**config.mk**
```make
export PLATFORM = ihp-sg13g2
export DESIGN_NAME = cmp_branch_resolver
export DESIGN_NICKNAME = d
export VERILOG_FILES = /design/src/rtl/cmp_branch_resolver.sv
export SDC_FILE = /design/constraint.sdc
export NUM_CORES = 1
export LEC_CHECK = 0
export BUFFER_PORTS_ARGS = -buffer_cell sg13g2_buf_2
export CAP_MARGIN = 40
export CORE_MARGIN = 30
export CORE_UTILIZATION = 53
export DETAILED_ROUTE_END_ITERATION = 12
export PLACE_DENSITY = 0.93
export SLEW_MARGIN = 15
export SYNTH_ARGS = -nofsm -noshare
export SYNTH_HDL_FRONTEND = slang
export SYNTH_SLANG_ARGS = --single-unit
```
**constraint.sdc**
```tcl
create_clock -name clk -period 2.7 [get_ports clk]
set_input_delay 0.135 -clock clk [delete_from_list [all_inputs] [get_ports clk]]
set_output_delay 0.135 -clock clk [all_outputs]
set_load 0.1 [all_outputs]
```
**src/rtl/cmp_branch_resolver.sv**
```systemverilog
// Request-side sequencer for a registered 32-bit comparator: one branch condition in flight.
// Optional flag-consistency checking is compiled in with `define CMP_FLAG_CHECK_EN.
//
// state | meaning
// ------+--------------------------------------------------------------
// IDLE  | ready for a request; comparator operands hold last values
// WAIT  | counting down comparator latency; flags sampled when count is 0
// RESP  | result presented on rsp_*; held until rsp_ready
module cmp_branch_resolver #(
  parameter int unsigned CMP_LATENCY = 1
) (
  input  logic        clk,
  input  logic        resetn,
  input  logic        req_valid,
  output logic        req_ready,
  input  logic [2:0]  req_cond,
  input  logic [31:0] req_a,
  input  logic [31:0] req_b,
  input  logic [3:0]  req_tag,
  output logic        cmp_sign,
  output logic [31:0] cmp_op1,
  output logic [31:0] cmp_op2,
  input  logic        cmp_eq,
  input  logic        cmp_neq,
  input  logic        cmp_grt,
  input  logic        cmp_lss,
  output logic        rsp_valid,
  input  logic        rsp_ready,
  output logic        rsp_taken,
  output logic [3:0]  rsp_tag,
  output logic        rsp_err
);

  localparam int unsigned   CW       = $clog2(CMP_LATENCY + 1);
  localparam logic [CW-1:0] LAT_INIT = CW'(CMP_LATENCY);

  localparam logic [2:0] CC_EQ  = 3'b000;
  localparam logic [2:0] CC_NE  = 3'b001;
  localparam logic [2:0] CC_LT  = 3'b100;
  localparam logic [2:0] CC_GE  = 3'b101;
  localparam logic [2:0] CC_LTU = 3'b110;
  localparam logic [2:0] CC_GEU = 3'b111;

  typedef enum logic [1:0] {
    S_IDLE = 2'd0,
    S_WAIT = 2'd1,
    S_RESP = 2'd2
  } state_e;

  state_e        state_q, state_d;
  logic [CW-1:0] cnt_q, cnt_d;
  logic [31:0]   op1_q, op1_d;
  logic [31:0]   op2_q, op2_d;
  logic          sign_q, sign_d;
  logic [2:0]    cond_q, cond_d;
  logic [3:0]    tag_q, tag_d;
  logic          taken_q, taken_d;
  logic          err_q, err_d;

  logic          cond_legal;
  logic          taken_raw;
  logic          flags_ok;

  // Decode uses the condition captured at acceptance, not the live request bus.
  always_comb begin
    cond_legal = 1'b1;
    taken_raw  = 1'b0;
    case (cond_q)
      CC_EQ:          taken_raw = cmp_eq;
      CC_NE:          taken_raw = cmp_neq;
      CC_LT, CC_LTU:  taken_raw = cmp_lss;
      CC_GE, CC_GEU:  taken_raw = cmp_grt | cmp_eq;
      default:        cond_legal = 1'b0;
    endcase
  end

`ifdef CMP_FLAG_CHECK_EN
  assign flags_ok = (({cmp_eq, cmp_grt, cmp_lss} == 3'b100) ||
                     ({cmp_eq, cmp_grt, cmp_lss} == 3'b010) ||
                     ({cmp_eq, cmp_grt, cmp_lss} == 3'b001)) &&
                    (cmp_neq == ~cmp_eq);
`else
  assign flags_ok = 1'b1;
`endif

  always_comb begin
    state_d = state_q;
    cnt_d   = cnt_q;
    op1_d   = op1_q;
    op2_d   = op2_q;
    sign_d  = sign_q;
    cond_d  = cond_q;
    tag_d   = tag_q;
    taken_d = taken_q;
    err_d   = err_q;

    case (state_q)
      S_IDLE: begin
        if (req_valid) begin
          state_d = S_WAIT;
          cnt_d   = LAT_INIT;
          op1_d   = req_a;
          op2_d   = req_b;
          sign_d  = (req_cond[2:1] == 2'b10);
          cond_d  = req_cond;
          tag_d   = req_tag;
        end
      end
      S_WAIT: begin
        if (cnt_q != '0) begin
          cnt_d = cnt_q - CW'(1);
        end else begin
          state_d = S_RESP;
          taken_d = taken_raw & cond_legal & flags_ok;
          err_d   = ~cond_legal | ~flags_ok;
        end
      end
      S_RESP: begin
        if (rsp_ready) begin
          state_d = S_IDLE;
        end
      end
      default: begin
        state_d = S_IDLE;
      end
    endcase
  end

  always_ff @(posedge clk) begin
    if (!resetn) begin
      state_q <= S_IDLE;
      cnt_q   <= '0;
      op1_q   <= '0;
      op2_q   <= '0;
      sign_q  <= 1'b0;
      cond_q  <= '0;
      tag_q   <= '0;
      taken_q <= 1'b0;
      err_q   <= 1'b0;
    end else begin
      state_q <= state_d;
      cnt_q   <= cnt_d;
      op1_q   <= op1_d;
      op2_q   <= op2_d;
      sign_q  <= sign_d;
      cond_q  <= cond_d;
      tag_q   <= tag_d;
      taken_q <= taken_d;
      err_q   <= err_d;
    end
  end

  assign req_ready = (state_q == S_IDLE);
  assign rsp_valid = (state_q == S_RESP);
  assign cmp_op1   = op1_q;
  assign cmp_op2   = op2_q;
  assign cmp_sign  = sign_q;
  assign rsp_taken = taken_q;
  assign rsp_tag   = tag_q;
  assign rsp_err   = err_q;

endmodule
```
==> metrics.yaml, run 1 <==
run_status:
  status: "complete, but fails checks"
  violations: "max-fanout violations"
route:
  metal3WireLength_um: 7600
  wl_per_cell_um: 28.7
  route.antenna.remaining_nets: 0
  drt-pass1-iter-count: 4
  drc: 0
  via_per_inst: 5.21
  drt_iter0_drc: 265
  num_vias: 3486
  wl_metal2_um: 11000
  highest_layer: "Metal4"
  wl_metal4_um: 605
  finalWirelength_um: 19200
sta:
  worst_pin_slew_ns: 0.233
  finClkSkew_ns: 0.00407
  final-setup-viol-count: 0
  min_period_over_period_pct: 57.4
  fin_crit_ns: 1.55
  fanout_violations: 1
  max_freq_ghz: 0.645
  slew_headroom_pct: 90.7
  finalHoldViolCount: 0
  drv_slew: 0
  rsz0062_at_grt: "no"
  setup_tns_ns: 0
synth:
  ys_warn_count: 1
  synth-compound-area-share_pct: 11.0
  synth-xor-area-share_pct: 0
  synth_mux_area_share_pct: 1.45
  ys_seq_area_share_pct: 60.3
  yosys_register_bits: 77
  synth-simple-area-share_pct: 20.6
  synthCells: 340
  synth_comb_area_leader: "simple AND/OR/NAND/NOR gates"
  syn-cell-area_mm2: 0.00626
  yosys.cell_types.count: 20
  avgSynthCellArea_um2: 18.4
worst_setup_path:
  rrSetupSlack_ns: 1.15
  r2r-start: "state_q[1]"
  cp_cell_sequence: "nor2b_2, nor2b_2, buf_1, buf_1, buf_1, buf_1, nand2_1, a21oi_1"
  cp_slowest_cell: "nor2b_2"
  r2r_end: "cmp_op1[11]"
  rr_worst_depth: 8
  cp_max_fo: 8
  slowest_delay_ns: 0.22
  critPathMostFrequentCell: "buf_1"
  worstPathRequired_ns: 2.90
  crit_type: "reg2reg"
  critPathCaptureType: "flip-flop"
  critPathArrivalTime_ns: 1.74
  start_kind: "flip-flop"
hold_path:
  hold_depth: 4
  min-delay-path-class: "in2reg"
  min_to: "state_q[1]"
  min-delay-start: "rsp_ready"
die:
  start_util_pct: 54.8
  dieHeight_um: 169
  dieArea_mm2: 0.0285
  taps: 0
  pin_count: 152
  die_w_um: 169
  num_rows: 28
  core_mm2: 0.0114
global_route:
  grt_pass1_wl_um: 27600
  grt_max_degree: 17
  grt_remaining_overflow: 0
  grt_pass1_vias: 3446
  antenna_found_initial: 0
  grtUsageTotal_pct: 9.01
placement:
  dp.cells: 580
  io_buffers: 151
  hpwl_um: 13300
  place_congestion: 0.576
  postPlaceCellArea_mm2: 0.00805
final_layout:
  diodes: 0
  final_cell_mix: "buf_2, dfrbpq_1, tiehi"
  layout.cells.most_common: "buf_2"
  layoutNonFillerInstCount: 669
  fillCellCount: 402
  final_area_mm2: 0.00958
  area_growth_pct: 53.1
  layout.nets: 747
  final_layout_size_suffix_gt1_share_pct: 25.4
cts:
  cts_tree: "done"
  clockBufferDepth: 2
  clock-root-buffer: "buf_4"
  cts_sinks: 77
  postCtsResizedCells: 0
  clock_latency_ns: 0.33
  htree_levels: 4
  path_clk_slew_ns: 0.03
  cts_setup_buffers: 0
  numCtsBuffers: 17
power_and_ir_drop:
  vdd_drop_max_mv: 4.32
  pwr_density_cell_mw_per_mm2: 313
  leakage_nw: 203
job:
  max_cap_violations: 0
-- critical path, delay by kind of cell, from the launching register on --
kind	cells	cell delay (ns)
buf+inv	4	0.71
simple gates	3	0.39
flops	1	0.21
compound gates	1	0.10
-- per-stage QoR --
step | total power, mW | utilization (%) | worst slack (ns) | hold WS, ns
3_5_place_dp | 2.18 | 70.4 | 1.22 | 0.296
2_1_floorplan | 2.07 | - | 1.44 | 0.222
3_3_place_gp | 2.16 | 70.4 | 1.28 | 0.291
4_1_cts | 2.98 | 83.8 | 1.23 | 0.00152
5_1_grt | 3.08 | 83.8 | 1.05 | 0.00397
6_report | 2.99 | 83.8 | 1.15 | 0.0211
-- state kept, by name, indices dropped and copies added (netlist names) --
signal / flops
cond_q: 3
cmp_sign: 1
cnt_q: 1
rsp_tag: 4
state_q: 2
cmp_op1: 32
cmp_op2: 32
rsp_taken: 1
rsp_err: 1
-- area by class of cell --
class	instances	area, um^2	area share (%)
flip-flops and latches	77	3770	39.4
repair buffers	256	2760	28.8
multi-input cells	236	2070	21.6
tie cells	77	559	5.83
clock buffers	17	392	4.09
clock inverters	3	16.3	0.170
inverters	3	16.3	0.170
-- worst max path at each step --
stage / from / end / slack (ns) / depth (start not counted)
after CTS: state_q[1] / cmp_op1[11] / 1.23 / 8
final: state_q[1] / cmp_op1[11] / 1.15 / 8
after detailed placement: req_valid / cmp_op1[11] / 1.22 / 9
after global routing: state_q[1] / cmp_op1[11] / 1.05 / 8
after global placement: req_valid / cmp_op1[11] / 1.28 / 9
after floorplan: state_q[1] / state_q[1] / 1.44 / 3
-- per-layer routing --
layer,up-vias,global-route usage [%]
Metal4,0,0.236
Metal2,1629,24.6
Metal5,-,0
Metal3,114,12.6
Metal1,1743,-
-- where the power goes --
part / internal, mW / total (mW) / switching [mW]
clock network: 0.449 / 0.753 / 0.304
logic: 0.196 / 0.578 / 0.382
registers: 1.63 / 1.66 / 0.0293
-- kinds of logic (layout without fill, tap and decap cells) --
| logic type | count (synthesis) | count (layout) |
|---|---|---|
| and+or+nand+nor | 155 | 155 |
| AOI/OAI and AO/OA | 76 | 76 |
| DFF | 77 | 77 |
| muxes | 5 | 5 |
| other | 1 | 77 |
| buffers and inverters | 26 | 279 |
-- synth_stat cells, drive strengths merged --
cell	n	share of area, %
nand3b	1	0.20
nor2	4	0.46
tiehi	1	0.12
buf	23	6.3
and2	4	0.58
nand2b	69	10
nor2b	7	1.1
o21ai	3	0.43
a22oi	1	0.17
nor3	2	0.29
inv	3	0.26
dfrbpq	77	60
mux2	5	1.4
nand2	68	7.9
a21oi	72	10
-- repair_timing --
item,CTS,global route
hold buffers,69,0
endpoints found under the setup margin,0,0
endpoints found under the hold margin,73,0
Note: power is estimated with default switching activity, not from simulation.
==> run 2: changes to the inputs <==
Settings changed: CORE_UTILIZATION 53 to 45, PLACE_DENSITY 0.93 to 0.84.
Clock period 2.7 ns to 1.3 ns, I/O delays scaled along.
==> run 2 against run 1 <==
- the flow still finishes with violations (max-fanout violations)
- critical path depth unchanged
- worst setup slack worse by 1.0 ns
- die area up 11%
- utilization down 13 points
- sequential share of layout area down 0.82 points
- combinational power up 110%
- routed wire length down 5.9%
- via count down 3.6%
- clock skew up 0.00094 ns
- final cell count up 2.1%
- clock power up 110%
==> metrics.yaml, run 2 (synthesis gave the netlist of run 1 again) <==
final_layout:
  layout.cells.most_common: "buf_2"
  layout.nets: 761
  layoutNonFillerInstCount: 683
  final_util_pct: 71.0
  final_layout_size_suffix_gt1_share_pct: 26.1
  area_growth_pct: 56.3
  final_cell_mix: "buf_2, dfrbpq_1, tiehi"
  diodes: 0
sta:
  drv_slew: 0
  slew_headroom_pct: 90.8
  worst_pin_slew_ns: 0.231
  setup_slack_ns: 0.141
  rsz0062_at_grt: "no"
  min_period_over_period_pct: 89.2
  final-setup-viol-count: 0
  finalHoldViolCount: 0
  setup_tns_ns: 0
  whs_ns: 0.0770
  max_freq_ghz: 0.863
  fin_crit_ns: 1.16
  fanout_violations: 1
  finClkSkew_ns: 0.00501
power_and_ir_drop:
  power_frac_clock_pct: 25.0
  intPower_mw: 4.77
  pwr_density_cell_mw_per_mm2: 637
  seq_power_share_pct: 55.4
  comb_power_share_pct: 19.6
  power.switching_mw: 1.47
  leakage_nw: 332
  vdd_drop_max_mv: 10.1
  switching_share_pct: 23.5
hold_path:
  hold_depth: 4
  min-delay-start: "cmp_neq"
  min-delay-path-class: "in2reg"
  min_to: "rsp_taken"
route:
  via_per_inst: 4.92
  num_vias: 3361
  drt_iter0_drc: 163
  drc: 0
  drt-pass1-iter-count: 4
  route.antenna.remaining_nets: 0
  wl_per_cell_um: 26.4
  finalWirelength_um: 18100
cts:
  clock_latency_ns: 0.33
  cts_sinks: 77
  cts_setup_buffers: 0
  clock-root-buffer: "buf_4"
  clockBufferDepth: 2
  htree_levels: 4
  cts_tree: "done"
  numCtsBuffers: 17
  path_clk_slew_ns: 0.03
placement:
  io_buffers: 151
  pre_cts_ws_ns: 0.161
  place_congestion: 0.567
  hpwl_um: 12500
  dp.cells: 589
worst_setup_path:
  start_kind: "flip-flop"
  r2r-start: "state_q[1]"
  cpLargestDelayFamily: "buffers and inverters"
  cp_max_fo: 8
  rr_worst_depth: 8
  rrSetupSlack_ns: 0.14
  crit_cells: 8
  slowest_delay_ns: 0.21
  worstPathRequired_ns: 1.49
  r2r_end: "cmp_op2[4]"
  crit_type: "reg2reg"
  critPathArrivalTime_ns: 1.35
  cp_cell_sequence: "nor2b_2, nor2b_2, buf_8, buf_1, buf_2, buf_1, nand2_1, a21oi_1"
  crit_buf_inv: 4
  cp_slowest_cell: "dfrbpq_1"
  critPathCaptureType: "flip-flop"
global_route:
  grt_remaining_overflow: 0
  grt_use_metal3_pct: 10.9
  grt_pass1_vias: 3526
  grtUsageTotal_pct: 7.74
  grt_max_degree: 17
  antenna_found_initial: 0
  grt_pass1_wl_um: 26600
  top_usage_layer: "Metal2"
  grtUsagemetal4_pct: 0.0283
  metal2_usage_pct: 21.2
run_status:
  violations: "max-fanout violations"
  status: "complete, but fails checks"
die:
  core_mm2: 0.0138
  start_util_pct: 45.4
  taps: 0
  pin_count: 152
  num_rows: 31
  die_w_um: 178
  dieHeight_um: 178
  dieArea_mm2: 0.0317
job:
  max_cap_violations: 0
run 2: cell types whose count changed in the layout (fill, tap and decap cells not counted), sizes merged:
cell / previous run / this run
buf: 204 / 213
dlygate4sd3: 69 / 74
run 2: worst max-delay path by stage:
stage | start | endpoint | slack (ns)
after floorplan | state_q[1] | state_q[1] | 0.04
after global placement | state_q[1] | cmp_op2[30] | 0.28
after detailed placement | state_q[1] | cmp_op2[7] | 0.16
after CTS | state_q[1] | cmp_op2[6] | 0.15
after global routing | state_q[1] | cmp_op2[4] | 0.03
final | state_q[1] | cmp_op2[4] | 0.14
run 2: final cells by class:
type	count	area, um^2
Clock buffer	17	392
Clock inverter	3	16.3
Fill cell	607	3990
Inverter	3	16.3
Multi-Input combinational cell	236	2070
Sequential cell	77	3770
Tie cell	77	559
Timing Repair Buffer	270	2960
run 2: timing repair:
action,in CTS,in global routing
gates resized for setup,0,0
hold buffers,74,0
hold endpoints to repair,77,0
run 2: metrics by stage:
| step | total power, mW | instance area, um^2 |
|---|---|---|
| CTS | 6.24 | 9790 |
| finish | 6.23 | 9790 |
| floorplan | 4.31 | 6810 |
| global route | 6.44 | 9790 |
| global placement | 4.52 | 8160 |
| detailed placement | 4.55 | 8170 |
run 2: power groups by stage:
stage               logic (mW)  clock network [mW]  registers [mW]
finish                    1.22                1.56            3.45
global route              1.29                1.68            3.46
CTS                       1.21                1.59            3.45
detailed placement        1.07                   0            3.48
global placement          1.05                   0            3.47
floorplan                0.368                   0            3.94
run 2: worst register-to-register path: cells and delay by family (launching register included):
family / cells / stage delay, ns
buf+inv: 4 / 0.42
flops: 1 / 0.21
compound gates: 1 / 0.09
simple gates: 3 / 0.30
run 2: per-layer routing:
layer | part of all wire, % | vias up | wire length (um)
Metal1 | - | 1769 | -
Metal2 | 59 | 1529 | 10600
Metal3 | 40 | 63 | 7150
Metal4 | 1.6 | 0 | 287
Metal5 | 0 | - | 0
==> run 3: changes to the inputs <==
Settings changed: BUFFER_PORTS_ARGS -buffer_cell sg13g2_buf_2 to unset, CORE_UTILIZATION 45 to 53, DONT_BUFFER_PORTS set to 1, PLACE_DENSITY 0.84 to 0.81.
==> run 3 against run 2 <==
- hold slack got worse by 0.063 ns
- worst setup slack got worse by 0.071 ns
- power fell by 2.2%
- global-route usage rose by 0.23 points
- critical path type unchanged
- sequential power barely moved
- maximum frequency fell by 5.8%
- via count fell by 7.9%
- combinational power fell by 9%
- first-iteration DRC count rose by 13%
- the flow still finishes with violations (max-fanout violations)
- cell area fell by 8.6%
- routed wire length fell by 8.2%
==> metrics.yaml, run 3 (synthesis gave the netlist of run 1 again) <==
run_status:
  status: "complete, but fails checks"
  violations: "max-fanout violations"
job:
  max_cap_violations: 0
final_layout:
  layout.cells.most_common: "buf_1"
  area_growth_pct: 42.8
  final_cell_mix: "buf_1, dfrbpq_1, tiehi"
  layout.nets: 679
  final_layout_size_suffix_gt1_share_pct: 4.49
  fillCellCount: 448
  final_util_pct: 78.2
  layoutNonFillerInstCount: 601
  diodes: 0
cts:
  postCtsResizedCells: 0
  cts_hold_buf: 75
  cts_setup_buffers: 0
  clockBufferDepth: 2
  clock-root-buffer: "buf_4"
  cts_sinks: 77
  clock_latency_ns: 0.33
  numCtsBuffers: 17
  path_clk_slew_ns: 0.03
  cts_tree: "done"
  htree_levels: 4
sta:
  finClkSkew_ns: 0.00394
  fin_crit_ns: 1.23
  whs_ns: 0.0138
  setup_slack_ns: 0.0697
  min_period_over_period_pct: 94.6
  finalHoldViolCount: 0
  max_freq_ghz: 0.813
  worst_pin_slew_ns: 0.449
  slew_headroom_pct: 82.1
  fanout_violations: 1
  setup_tns_ns: 0
  drv_slew: 0
  final-setup-viol-count: 0
  rsz0062_at_grt: "no"
die:
  dieArea_mm2: 0.0285
  taps: 0
  start_util_pct: 54.8
  num_rows: 28
  dieHeight_um: 169
  pin_count: 152
  core_mm2: 0.0114
  die_w_um: 169
worst_setup_path:
  critPathCaptureType: "flip-flop"
  start_kind: "flip-flop"
  worstPathRequired_ns: 1.52
  crit_type: "reg2reg"
  cp_max_fo: 7
  critPathArrivalTime_ns: 1.45
  rrSetupSlack_ns: 0.07
power_and_ir_drop:
  leakage_nw: 228
  intPower_mw: 4.68
  power.switching_mw: 1.42
  seq_power_share_pct: 56.5
  comb_power_share_pct: 18.2
  vdd_drop_max_mv: 10.9
  pwr_density_cell_mw_per_mm2: 682
  switching_share_pct: 23.3
  power_frac_clock_pct: 25.3
route:
  finalWirelength_um: 16600
  via_per_inst: 5.15
  drc: 0
  wl_per_cell_um: 27.6
  route.antenna.remaining_nets: 0
  num_vias: 3097
  drt_iter0_drc: 185
  drt-pass1-iter-count: 4
placement:
  io_buffers: 0
  hpwl_um: 12200
  dp.cells: 506
  pre_cts_ws_ns: 0.167
  place_congestion: 0.576
global_route:
  grt_pass1_wl_um: 24400
  grtUsageTotal_pct: 7.97
  antenna_found_initial: 0
  grt_pass1_vias: 3197
  grt_max_degree: 17
  grt_remaining_overflow: 0
hold_path:
  min-delay-path-class: "in2reg"
[run 3: cell count changes in the layout (fill, tap and decap cells not counted), sizes merged]
| cell | delta |
|---|---|
| buf | -83 |
| dlygate4sd3 | +1 |
[run 3: final cells by class]
cell class,count,area (um^2),area share (%)
tie,77,559,6.25
multi-input combinational,236,2070,23.1
sequential,77,3770,42.2
timing repair buffer,188,2120,23.7
clock inverter,3,16.3,0.183
inverter,3,16.3,0.183
clock buffer,17,392,4.38
[run 3: power groups by stage]
stage,Combinational (mW),Sequential (mW),Clock (mW)
CTS,1.10,3.45,1.56
finish,1.11,3.45,1.54
global route,1.17,3.46,1.65
detailed placement,0.955,3.48,0
global placement,0.940,3.47,0
floorplan,0.368,3.94,0
[run 3: path summary, 6_finish.rpt]
kind	cells after the start	start	endpoint
worst max-delay path	5	state_q[1]	cond_q[1]
worst min-delay path	3	cmp_neq	rsp_taken
worst max register to register	5	state_q[1]	cond_q[1]
worst min register to register	2	cmp_op1[19]	cmp_op1[19]
[run 3: critical path: stages (launching register included)]
cell and delay (ns):
dfrbpq_1 0.21, nor2b_2 0.06, nor2b_2 0.20, mux2_1 0.20, and2_1 0.08, dlygate4sd3_1 0.37
[run 3: per-layer routing]
metal,vias to the layer above,track usage (%),wire length (um)
Metal1,1612,-,-
Metal2,1435,21.5,9590
Metal3,50,11.3,6630
Metal4,0,0.346,359
Metal5,-,0,0
[run 3: metrics by stage]
| stage | cell area (um^2) | power, mW |
|---|---|---|
| after floorplan | 6810 | 4.31 |
| after global placement | 7310 | 4.41 |
| after detailed placement | 7310 | 4.43 |
| after CTS | 8940 | 6.10 |
| after global routing | 8940 | 6.28 |
| final | 8940 | 6.10 |
